--- src/rtl/grf_write_arbiter.sv ---
// rtl/grf_write_arbiter.sv - GRF write-port arbiter between pipeline writeback and a queued mult/div result path,
// with an MD-pending scoreboard driving the decode stall.
module grf_write_arbiter #(
  parameter int QDEPTH     = 2,
  parameter int STARVE_LIM = 4
) (
  input  logic        Clk,
  input  logic        Rst,
  input  logic        wb_valid,
  input  logic [4:0]  wb_rd,
  input  logic [31:0] wb_data,
  input  logic [31:0] wb_pc,
  output logic        wb_stall,
  input  logic        md_valid,
  input  logic [4:0]  md_rd,
  input  logic [31:0] md_data,
  input  logic [31:0] md_pc,
  output logic        md_ready,
  input  logic        issue_valid,
  input  logic [4:0]  issue_rd,
  input  logic [4:0]  rs,
  input  logic [4:0]  rt,
  output logic        stall,
  output logic        grf_we,
  output logic [4:0]  grf_rd,
  output logic [31:0] grf_wdata,
  output logic [31:0] grf_pc
);

  localparam int PW = (QDEPTH > 1) ? $clog2(QDEPTH) : 1;
  localparam int CW = PW + 1;
  localparam int SW = $clog2(STARVE_LIM + 1);

  logic [4:0]    qRd   [QDEPTH];
  logic [31:0]   qData [QDEPTH];
  logic [31:0]   qPc   [QDEPTH];
  logic [PW-1:0] headPtr, tailPtr;
  logic [CW-1:0] count;
  logic [SW-1:0] starveCnt;
  logic [31:0]   busy, busyNext;

  logic wbEff, qEmpty, qFull, forceMd, push, pop;

  always_comb begin
    wbEff   = wb_valid && (wb_rd != 5'd0);
    qEmpty  = (count == '0);
    qFull   = (count == CW'(QDEPTH));
    forceMd = !qEmpty && (starveCnt == SW'(STARVE_LIM));
    // The head drains when forced, or whenever no effective WB claims the port.
    pop     = !qEmpty && (forceMd || !wbEff);
    // md_rd=0 results are acknowledged but never occupy a slot.
    push    = md_valid && !qFull && (md_rd != 5'd0);
  end

  always_comb begin
    busyNext = busy;
    if (pop)
      busyNext[qRd[headPtr]] = 1'b0;
    if (issue_valid && (issue_rd != 5'd0))
      busyNext[issue_rd] = 1'b1;
    busyNext[0] = 1'b0;
  end

  assign md_ready = !Rst && !qFull;
  assign wb_stall = !Rst && forceMd;
  assign stall    = !Rst && (((rs != 5'd0) && busy[rs]) ||
                             ((rt != 5'd0) && busy[rt]) ||
                             (issue_valid && busy[issue_rd]));

  // Queue storage needs no reset; validity is tracked by count.
  always_ff @(posedge Clk) begin
    if (!Rst && push) begin
      qRd[tailPtr]   <= md_rd;
      qData[tailPtr] <= md_data;
      qPc[tailPtr]   <= md_pc;
    end
  end

  always_ff @(posedge Clk) begin
    if (Rst) begin
      headPtr   <= '0;
      tailPtr   <= '0;
      count     <= '0;
      starveCnt <= '0;
      busy      <= '0;
      grf_we    <= 1'b0;
      grf_rd    <= 5'd0;
      grf_wdata <= 32'd0;
      grf_pc    <= 32'd0;
    end else begin
      if (push)
        tailPtr <= tailPtr + PW'(1);
      if (pop)
        headPtr <= headPtr + PW'(1);
      case ({push, pop})
        2'b10:   count <= count + CW'(1);
        2'b01:   count <= count - CW'(1);
        default: count <= count;
      endcase

      if (qEmpty || pop)
        starveCnt <= '0;
      else if (wbEff && (starveCnt != SW'(STARVE_LIM)))
        starveCnt <= starveCnt + SW'(1);

      busy <= busyNext;

      if (pop) begin
        grf_we    <= 1'b1;
        grf_rd    <= qRd[headPtr];
        grf_wdata <= qData[headPtr];
        grf_pc    <= qPc[headPtr];
      end else if (wbEff) begin
        grf_we    <= 1'b1;
        grf_rd    <= wb_rd;
        grf_wdata <= wb_data;
        grf_pc    <= wb_pc;
      end else begin
        grf_we    <= 1'b0;
      end
    end
  end

endmodule
--- config.mk ---
export PLATFORM = ihp-sg13g2
export DESIGN_NAME = grf_write_arbiter
export DESIGN_NICKNAME = d
export VERILOG_FILES = /design/src/rtl/grf_write_arbiter.sv
export SDC_FILE = /design/constraint.sdc
export NUM_CORES = 1
export LEC_CHECK = 0
export ABC_AREA = 1
export CAP_MARGIN = 20
export CELL_PAD_IN_SITES_DETAIL_PLACEMENT = 1
export CELL_PAD_IN_SITES_GLOBAL_PLACEMENT = 1
export CORE_MARGIN = 22
export CORE_UTILIZATION = 44
export CTS_CLUSTER_SIZE = 7
export DETAILED_ROUTE_END_ITERATION = 8
export DONT_BUFFER_PORTS = 1
export MAX_ROUTING_LAYER = Metal4
export PLACE_DENSITY_LB_ADDON = 0.15
export SYNTH_ARGS = -nofsm -noshare
export SYNTH_HDL_FRONTEND = slang
export SYNTH_SLANG_ARGS = --single-unit
--- constraint.sdc ---
create_clock -name Clk -period 1.14 [get_ports Clk]
set_clock_uncertainty 0.1 [all_clocks]
set_input_delay 0.171 -clock Clk [delete_from_list [all_inputs] [get_ports Clk]]
set_output_delay 0.171 -clock Clk [all_outputs]
set_load 0.005 [all_outputs]
; Word level (Yosys, flattened, before mapping)
; Memories as Yosys holds them, arrays and structs flattened. A register that Yosys moved wholly into a read port is not among the register bits.
; Index checks and enable logic that the tools add are counted.
[totals]
ff_bits = 109
ram_bits = 138
inputBits = 158
output_inout_bits = 73
elab_cells = 94
memories = 3
[mem_list]
columns = name, words, word_bits, rd, rd_clocked_by_memory_dff, write_ports, line_no
row1 = qData, 2, 32, 1, 1, 1, 35  ; logic [31:0] qData [QDEPTH];
row2 = qPc, 2, 32, 1, 1, 1, 36  ; logic [31:0] qPc [QDEPTH];
row3 = qRd, 2, 5, 1, 1, 1, 34  ; logic [4:0] qRd [QDEPTH];
[classes]
addsub = 5
magnitude_cmp = 6
eq_ne = 5
muxes = 29
bitwise_logic = 3
n_reduce_logical = 33
[op_table]
columns = op, count
row1 = $mux W32, 6
row2 = $and A32 B32 Y32, 1
row3 = $not A32 Y32, 1
row4 = $or A32 B32 Y32, 1
row5 = $reduce_bool A5 Y1, 5
row6 = $lt A5 B6 Y1 const B, 4
row7 = $logic_and A1 B1 Y1, 16
row8 = $bmux W1 S5, 3
row9 = $mux W1, 15
row10 = $demux W1 S5, 2
row11 = $ge A5 B1 Y1 const B, 2
row12 = $mux W5, 2
row13 = $eq A2 B2 Y1 const B, 2
row14 = $logic_not A1 Y1, 4
row15 = $logic_or A1 B1 Y1, 4
row16 = $pmux W2 S2, 1
row17 = $reduce_bool A2 Y1, 2
row18 = $add A3 B1 Y3 const B, 1
row19 = $eq A3 B3 Y1 const B, 1
row20 = $ne A3 B3 Y1 const B, 1
row21 = $add A1 B1 Y1 const B, 2
row22 = $add A2 B1 Y2 const B, 1
row23 = $eq A2 B1 Y1 const B, 1
row24 = $logic_not A2 Y1, 1
row25 = 2 further kinds, 2

; Logic depth before layout (Yosys ltp)
; Gate-level depths: netlist of the first run.
[depth]
ltp_word = 9
ltp_mapped = 14
mapped_depth_nobuf = 13

; Worst setup path after synthesis of the first run
; OpenSTA, ideal clock, no wires.
[synth_path]
kind = in2out
startpoint = input port issue_rd[1]
endpoint = output port stall
t_arrival_ps = 902
t_required_ps = 869
slack_ps = -33
path_stages = 14
path_buffers = 2
cell_sequence = buf_8 > inv_1 > nor2_1 > buf_4 > nand2_1 > nand3_1 > nand2_1 > nand2_1 > nor2_1 > nand2_1 > nand2_1 > nand2_1 > nor2b_1 > nor2b_1
[synth_between]
elab_chain_cells = 5
[synth_rtl]
columns = item, line_no
row1 = from (decl), 20  ; input logic [4:0] issue_rd,
row2 = $bmux W1 S5, 68  ; (issue_valid && busy[issue_rd]));
row3 = $mux W1 (implied by the code), 68
row4 = $logic_and A1 B1 Y1, 68
row5 = $logic_or A1 B1 Y1, 67  ; ((rt != 5'd0) && busy[rt]) ||
row6 = $logic_and A1 B1 Y1, 66  ; assign stall = !Rst && (((rs != 5'd0) && busy[rs]) ||
row7 = to (decl), 23  ; output logic stall,
; Every way passes these cells. The select of a mux whose other input is x is not followed.

; Final worst setup path of the first run
[layout_path]
startpoint = register busy[21]
endpoint = output port stall
[layout_between]
elab_chain_cells = 6
elab_cells_between_ends = 12
cone_classes = 6 x mux / 6 x reduce/logical
[layout_rtl]
columns = item, line_no
row1 = from (decl), 40  ; logic [31:0] busy, busyNext;
row2 = from (signal assigned), 106  ; busy <= busyNext;
row3 = "$bmux W1 S5, on equally long branches", "66, 67"
row4 = "$mux W1, on equally long branches", "66, 67"
row5 = "$logic_and A1 B1 Y1, on equally long branches", "66, 67"
row6 = $logic_or A1 B1 Y1, 66
row7 = $logic_or A1 B1 Y1 *, 67
row8 = $logic_and A1 B1 Y1 *, 66
; Mark *: on every way between the ends. The rest lies on a longest branch, timed or not. The select of a mux whose other input is x is not followed.

==> flow_summary.toml, run 1 <==
[status]
status = "finished with violations"
violations = "setup timing"

[timing]
max_freq_mhz = 650
fin_setup_tns_ns = -39.68
worst_pin_slew_ns = 0.297
drv_fanout = 0
slew_headroom_pct = 88.2
timing.final.crit_share_pct = 135
grt_setup_unrepaired = "yes"
drv_slew = 0
fin_crit_ns = 1.54
final_hold_viol_count = 0
fin_ws_ns = -0.399
setup_viol = 244
timing.hold.ws_ns = 0.0438

[min_path]
min-delay-start = "issue_rd[3]"
hold_path_class = "input port to register"

[pwr]
vdd_drop_max_mv = 18.3
p_per_area_nw_per_um2 = 923
total_leakage_power_nw = 1040

[drt]
drt-vias-per-instance = 6.19
totalWireLength_um = 84400
wl_metal4_um = 5750
drc_errors = 0
wl_per_cell_um = 37.3
ant_nets = 0
first_iter_violations = 957
vias = 14000
wl_metal3_um = 30500
dr.pass1.iters = 5
wl_metal2_um = 48100
maxUsedRoutingLayer = "Metal4"

[synthesis]
netlist.area_leader.share_pct = 52.9
ys.warnings.count = 1
synth_ff_type = "dfrbpq_1"
netlist_area_um2 = 22900
synth_largest_area_cell = "dfrbpq_1"
yosysUniqueCellTypes = 27
ys_top_cells_by_count = "278 x o21ai_1, 247 x dfrbpq_1, 240 x nand2_1"
synth_seq_cells = 247
avgSynthCellArea_um2 = 14.7
seq_area_frac_synth_pct = 52.9
netlist_top_cells_area = "dfrbpq_1 53%, o21ai_1 11%, nand2_1 7.6%, a21oi_1 7.1%, nor2_1 4.7%"
yosysMostFrequentCell = "o21ai_1"
syn_inst = 1553

[clocking]
cts_root_buffer = "buf_8"
cts_tree = "done"
clock-sinks = 247
clock_path_buffers = 3
numCtsBuffers = 45
clkSlewWorstSetupHoldPaths_ns = 0.03
cts_max_level = 3
clk_latency_ns = 0.31

[global_routing]
grt_usage_pct = 17.2
grt_pass1_vias = 13600
grt_max_degree = 33
antenna_found_initial = 1
overflow = 0
grt_pass1_wl_um = 106000

[layout]
syn_to_final_growth_pct = 63.4
drive_above_1_share_pct = 27.2
fin_cells = 2263
nNetsFinal = 2417

[job]
cap_violations = 0

[critical_path]
crit_path_start_kind = "register"
cp_cell_sequence = "inv_2 -> buf_2 -> buf_1 -> nand2_1 -> nand3_1 -> nand3_1 -> nand3_1 -> nand3_1 -> nand2_1 -> nor2b_2 -> nor2b_2"
cp_max_fo = 2
timing.rr.start = "count[0]"
arrival_ns = 1.27
crit_slowest_cell = "dfrbpq_2"
critPathRequiredTime_ns = 0.87
cpMostUsedCell = "nand3_1"
cp-end-kind = "primary output"
slowest_delay_ns = 0.19
crit_type = "register to primary output"
crit_start = "busy[21]"

[die]
core_area_um2 = 51600
start_util_pct = 44.3
die_y_um = 272
dieArea_um2 = 74000
nWellTaps = 0
io_pins = 231
fp.dieW_um = 272
row_count = 60

[placement]
pre_cts_ws_ns = -0.340
place_congestion = 0.687
hpwlAfterDp_um = 44800
dp.cells = 1974
io_buffers = 0
-- final timing paths --
path,cells past startpoint,slack (ns),endpoint
min,4,0.04,busy[9]
max reg2reg,11,-0.32,grf_wdata[20]
max,11,-0.40,stall
min reg2reg,2,0.18,qPc[1][0]
-- worst max-delay path, delay by kind of cell, from the launching register on --
kind,cells,cell delay (ns)
buffers and inverters,3,0.22
flip-flops,1,0.19
AND/OR/NAND/NOR,8,0.53
-- registers in the layout, summed over array words and instances, names as in the netlist, named ones only --
signal     cells
busy          31
count          2
grf_pc        32
grf_rd         5
grf_wdata     32
grf_we         1
headPtr        1
qData         64
qPc           64
qRd           10
starveCnt      3
tailPtr        1
-- logic make-up (layout without fill, tap and decap cells) --
logic type	count (synthesis)	count (layout)	share of synthesized area, %
DFF	247	247	52.9
muxes	1	1	0.0793
xor gates and xnor gates	1	1	0.0634
other	1	248	0.0317
buffers and inverters	276	739	9.09
and+or+nand+nor	570	570	19.7
AOI/OAI and AO/OA	457	457	18.1
-- metrics by stage --
stage,instance area (um2),power [mW],utilization (%)
floorplan,24700,19.0,-
global placement,26600,20.8,51.6
detailed placement,26600,21.1,51.6
CTS,35000,32.2,67.9
global route,37400,35.6,72.5
finish,37400,34.5,72.5
-- what timing repair did --
item / 4_1_cts / 5_1_grt
hold buffers: 144 / 0
endpoints found under the setup margin: 242 / 246
resized for setup: 437 / 263
gates cloned: 0 / 0
setup buffers: 60 / 64
hold endpoints to repair: 238 / 0
pin swaps: 45 / 68
-- layer usage --
layer | GRT usage [%] | vias to the layer above
Metal2 | 34.2 | 6977
Metal1 | - | 6405
Metal5 | - | -
Metal4 | 0.354 | 0
Metal3 | 17.1 | 632
-- power by group --
part | switching (mW) | internal [mW] | total (mW)
clock network | 3.03 | 5.78 | 8.81
logic | 4.37 | 4.92 | 9.28
registers | 1.33 | 15.1 | 16.4
total | 8.72 | 25.8 | 34.5
-- area by class of cell --
cell class | count | area [um2]
Fill cell | 2997 | 14200
Sequential cell | 247 | 12100
Timing Repair Buffer | 512 | 10400
Multi-Input combinational cell | 1029 | 9960
Clock buffer | 50 | 2070
Tie cell | 247 | 1790
Inverter | 177 | 1040
Antenna cell | 1 | 5.44
-- cell usage in the layout (no fill, tap or decap), types with 2 or more instances in the layout --
cell type and count:
tiehi 247, nand2_1 184, inv_8 2, nor2_2 100
a21oi_2 127, buf_1 135, nor3_2 3, nand2b_1 76
nor2b_1 12, nand4_1 5, o21ai_1 278, nand3b_1 2
dfrbpq_1 235, inv_1 153, dfrbpq_2 12, nor3_1 11
inv_4 2, a21oi_1 51, and2_1 2, nand3_1 56
nor2_1 52, buf_4 14, buf_16 149, buf_2 45
nor2b_2 2, dlygate4sd3_1 144, nand2_2 63, inv_2 20
buf_8 75
(Power assumes the default switching activity.)
==> run 2, diff against run 1 <==
--- a/config.mk
+++ b/config.mk
@@ -10,7 +10,8 @@
 export CELL_PAD_IN_SITES_DETAIL_PLACEMENT = 1
 export CELL_PAD_IN_SITES_GLOBAL_PLACEMENT = 1
 export CORE_MARGIN = 22
-export CORE_UTILIZATION = 44
+export CORE_UTILIZATION = 45
+export CTS_BUF_LIST = sg13g2_buf_8
 export CTS_CLUSTER_SIZE = 7
 export DETAILED_ROUTE_END_ITERATION = 8
 export DONT_BUFFER_PORTS = 1
==> flow_summary.toml, run 2 (synthesis results as in run 1) <==
[critical_path]
critPathRequiredTime_ns = 0.87
crit_path_start_kind = "register"
r2r_cells = 11
crit_start = "busy[17]"
timing.rr.start = "starveCnt[1]"
cp_max_fo = 3
arrival_ns = 1.21
crit_type = "register to primary output"
cp-end-kind = "primary output"

[clocking]
clock_path_buffers = 3
cts_max_level = 3
cts_root_buffer = "buf_8"
cts_tree = "done"
clk_latency_ns = 0.30
clkSlewWorstSetupHoldPaths_ns = 0.04
numCtsBuffers = 45
clock-sinks = 247

[placement]
pre_cts_ws_ns = -0.610
place_congestion = 0.690
hpwlAfterDp_um = 45700
io_buffers = 0

[timing]
max_freq_mhz = 674
grt_setup_unrepaired = "yes"
fin_setup_tns_ns = -28.46
fin_crit_ns = 1.48
drv_fanout = 0
setup_viol = 244
fin_ws_ns = -0.344
worst_pin_slew_ns = 0.259
final_hold_viol_count = 0
drv_slew = 0
timing.final.crit_share_pct = 130
slew_headroom_pct = 89.7
timing.hold.ws_ns = 0.0403

[pwr]
p_per_area_nw_per_um2 = 873
finalPower_mw = 31.3
total_leakage_power_nw = 1000
vdd_drop_max_mv = 20.4

[die]
io_pins = 231
start_util_pct = 45.6
die_y_um = 269
fp.dieW_um = 269
row_count = 59
dieArea_um2 = 72600
core_area_um2 = 50200
nWellTaps = 0

[min_path]
min-delay-start = "Rst"
holdPathStages = 4
hold_path_class = "input port to register"

[status]
violations = "setup timing"
status = "finished with violations"

[drt]
drc_errors = 0
dr.pass1.iters = 5
first_iter_violations = 1139
drt-vias-per-instance = 6.17
ant_nets = 0
wl_metal2_um = 47200
wl_metal3_um = 29500
wl_metal4_um = 5250
totalWireLength_um = 82000
wl_per_cell_um = 36.7
vias = 13800

[layout]
drive_above_1_share_pct = 26.7
final_cell_mix = "278 x o21ai_1, 247 x tiehi, 235 x dfrbpq_1, 188 x nand2_1, 148 x inv_1"
insertedDiodeCount = 0
fin_util_pct = 71.3
nFillCells = 3015
final_common_cell = "o21ai_1"
largestRegisters = "qData (64), qPc (64)"
syn_to_final_growth_pct = 56.5
nNetsFinal = 2388

[global_routing]
grt_pass1_wl_um = 100000
grt_pass1_vias = 13200
antenna_found_initial = 1
grt_usage_pct = 16.4
overflow = 0
grt_max_degree = 33

[job]
cap_violations = 0
==> run 2: per-layer routing <==
layer | GRT usage [%] | vias up | part of all wire (%)
Metal1 | - | 6351 | -
Metal2 | 32.8 | 6807 | 58
Metal3 | 16.5 | 634 | 36
Metal4 | 0.0239 | 0 | 6.4
Metal5 | - | - | 0
==> run 2: where the power goes <==
part	total [mW]	switching [mW]	internal (mW)
Clock	5.77	2.59	3.18
Sequential	16.4	1.34	15.1
Combinational	9.07	4.32	4.75
Total	31.3	8.25	23.0
==> run 2: timing repair <==
action / in CTS / in global routing
endpoints found under the hold margin: 236 / 0
resized for setup: 253 / 395
pin swaps: 55 / 101
endpoints found under the setup margin: 242 / 241
hold buffers: 139 / 0
setup buffers: 30 / 52
==> run 2: cell type report <==
class	count	area (um2)	area share [%]
Inverter	177	1030	2.88
Timing Repair Buffer	483	9730	27.2
Clock buffer	49	1160	3.23
Multi-Input combinational cell	1029	9960	27.8
Clock inverter	2	16.3	0.0456
Sequential cell	247	12100	33.8
Tie cell	247	1790	5.01
==> run 2: stage by stage <==
step,cell area (um2),cells
after floorplan,24700,1799
after global placement,26800,1973
after detailed placement,26800,1974
after CTS,32200,2190
after global routing,35800,2234
final,35800,2234
==> run 2: final timing paths <==
check / slack [ns] / end
worst max-delay path: -0.34 / stall
worst min-delay path: 0.04 / grf_rd[2]
worst max register to register: -0.27 / grf_pc[11]
worst min register to register: 0.19 / qPc[1][1]
==> run 2: critical path: stages (launching register included) <==
cell and delay, ns:
dfrbpq_2 0.21, inv_1 0.06, nor2_1 0.05, nor2_1 0.07, nand2_1 0.07, nand2_1 0.05
nand2_1 0.05, nor2_1 0.07, nand2_1 0.07, nand2_2 0.06, nand2_2 0.08, nor2b_2 0.06
nor2b_2 0.04
==> run 3, diff against run 2 <==
==> constraint.sdc (replaced) <==
create_clock -name Clk -period 1.14 [get_ports Clk]
set_clock_uncertainty 0.1 [all_clocks]
set_input_delay 0.114 -clock Clk [delete_from_list [all_inputs] [get_ports Clk]]
set_output_delay 0.114 -clock Clk [all_outputs]
set_load 0.005 [all_outputs]
==> flow_summary.toml, run 3 (synthesis results as in run 1) <==
[status]
status = "finished with violations"
violations = "hold timing, setup timing"

[pwr]
finalPower_mw = 30.6
swShare_pct = 25.7
vdd_drop_max_mv = 19.7
total_leakage_power_nw = 1020
internal-power_mw = 22.7
seqPwrFrac_pct = 53.6
p_clk_share_pct = 18.8
switching_power_mw = 7.86
combinationalPowerShare_pct = 27.6
p_per_area_nw_per_um2 = 864

[timing]
fin_ws_ns = -0.237
timing.final.crit_share_pct = 121
drv_fanout = 0
worst_pin_slew_ns = 0.248
drv_slew = 0
max_freq_mhz = 726
grt_setup_unrepaired = "yes"
fin_crit_ns = 1.38
final_hold_viol_count = 33
timing.hold.ws_ns = -0.222
fin_setup_tns_ns = -27.32
slew_headroom_pct = 90.1
setup_viol = 243

[die]
fp.dieW_um = 269
io_pins = 231
row_count = 59
die_y_um = 269
nWellTaps = 0
core_area_um2 = 50200
start_util_pct = 45.6
dieArea_um2 = 72600

[placement]
place_congestion = 0.707
place_area_um2 = 26500
io_buffers = 0
hpwlAfterDp_um = 44100

[global_routing]
antenna_found_initial = 1
grt_usage_pct = 16.5
grt_pass1_wl_um = 100000
grt_pass1_vias = 13100
overflow = 0
grt_max_degree = 39

[layout]
final_common_cell = "o21ai_1"
final_cell_mix = "278 x o21ai_1, 247 x tiehi, 227 x dfrbpq_1, 187 x nand2_1, 149 x inv_1"
design_area_um2 = 35400
drive_above_1_share_pct = 26.6
insertedDiodeCount = 0
nFillCells = 3039
largestRegisters = "qData (64), qPc (64)"
nNetsFinal = 2370
syn_to_final_growth_pct = 54.6

[min_path]
min-delay-start = "Rst"
hold_path_class = "input port to register"
hold_end = "busy[10]"
holdPathStages = 1

[critical_path]
crit_type = "register to primary output"
critPathRequiredTime_ns = 0.93
cp-end-kind = "primary output"
crit_family = "simple AND/OR/NAND/NOR gates"
slowest_delay_ns = 0.20
crit_slowest_cell = "dfrbpq_2"
arrival_ns = 1.16
cp_max_fo = 3
r2r_cells = 11
cp_cell_sequence = "inv_2 -> nor2_1 -> nor2_1 -> nand2_1 -> nand2_1 -> nand2_1 -> nor2_2 -> nand2_2 -> nand2_2 -> nand2_2 -> nor2b_2 -> nor2b_2"
r2r-end = "grf_wdata[19]"
r2r_setup_slack_ns = -0.23
timing.rr.start = "count[0]"
crit_buf_inv = 1
crit_path_start_kind = "register"

[job]
cap_violations = 0

[drt]
drt-vias-per-instance = 6.00
wl_metal4_um = 4200
dr.pass1.iters = 5
drc_errors = 0
wl_metal2_um = 43900
wl_metal3_um = 28500
vias = 13300
totalWireLength_um = 76500
first_iter_violations = 885
wl_per_cell_um = 34.5
ant_nets = 0

[clocking]
clock_path_buffers = 3
cts_tree = "done"
clkSlewWorstSetupHoldPaths_ns = 0.03
cts_root_buffer = "buf_8"
clock-sinks = 247
cts_max_level = 3
hold_buffers = 139
numCtsBuffers = 45
clk_latency_ns = 0.30
[run 3: changes by cell type in the layout (fill, tap and decap cells not counted), sizes merged]
cell	delta
buf	-18
[run 3: what timing repair did]
action | 4_1_cts | 5_1_grt
endpoints found under the setup margin | 246 | 248
setup buffers | 44 | 66
pin swaps | 55 | 76
resized for setup | 399 | 243
endpoints found under the hold margin | 240 | 33
[run 3: worst max-delay path by stage]
stage                     startpoint           end  slack (ns)  cells after the start
after detailed placement    md_rd[0]     qPc[1][2]       -0.65                     12
after global placement      count[0]  qData[0][25]       -0.17                      9
after global routing        busy[18]         stall       -0.37                     12
after floorplan             count[0]       tailPtr        0.04                      8
after CTS                   busy[18]         stall       -0.26                     11
final                       busy[17]         stall       -0.24                     12
[run 3: power groups by stage]
stage	logic, mW	clock network (mW)	registers (mW)
2_1_floorplan	3.28	0	15.8
3_3_place_gp	4.62	0	16.1
3_5_place_dp	4.81	0	16.2
4_1_cts	6.86	5.60	16.1
5_1_grt	9.02	6.02	16.6
6_report	8.44	5.74	16.4
[run 3: metrics by stage]
stage,hold slack [ns],instances,utilization [%],setup slack (ns)
finish,-0.222,2216,70.4,-0.237
global route,-0.224,2216,70.4,-0.371
CTS,-0.211,2172,66.1,-0.265
detailed placement,0.102,1942,52.7,-0.649
global placement,0.0996,1940,52.7,-0.175
floorplan,0.128,1799,-,0.0360
[run 3: layer usage]
| layer | track usage, % | part of all wire, % |
|---|---|---|
| Metal2 | 32.5 | 57 |
| Metal4 | 0.388 | 5.5 |
| Metal3 | 16.6 | 37 |
| Metal5 | - | 0 |
[run 3: cell type report]
| type | count | area (um2) | area share [%] |
|---|---|---|---|
| Sequential cell | 247 | 12100 | 34.3 |
| Tie cell | 247 | 1790 | 5.07 |
| Clock inverter | 2 | 16.3 | 0.0462 |
| Inverter | 177 | 1030 | 2.92 |
| Multi-Input combinational cell | 1029 | 9920 | 28.1 |
| Clock buffer | 49 | 1160 | 3.27 |
| Timing Repair Buffer | 465 | 9310 | 26.3 |
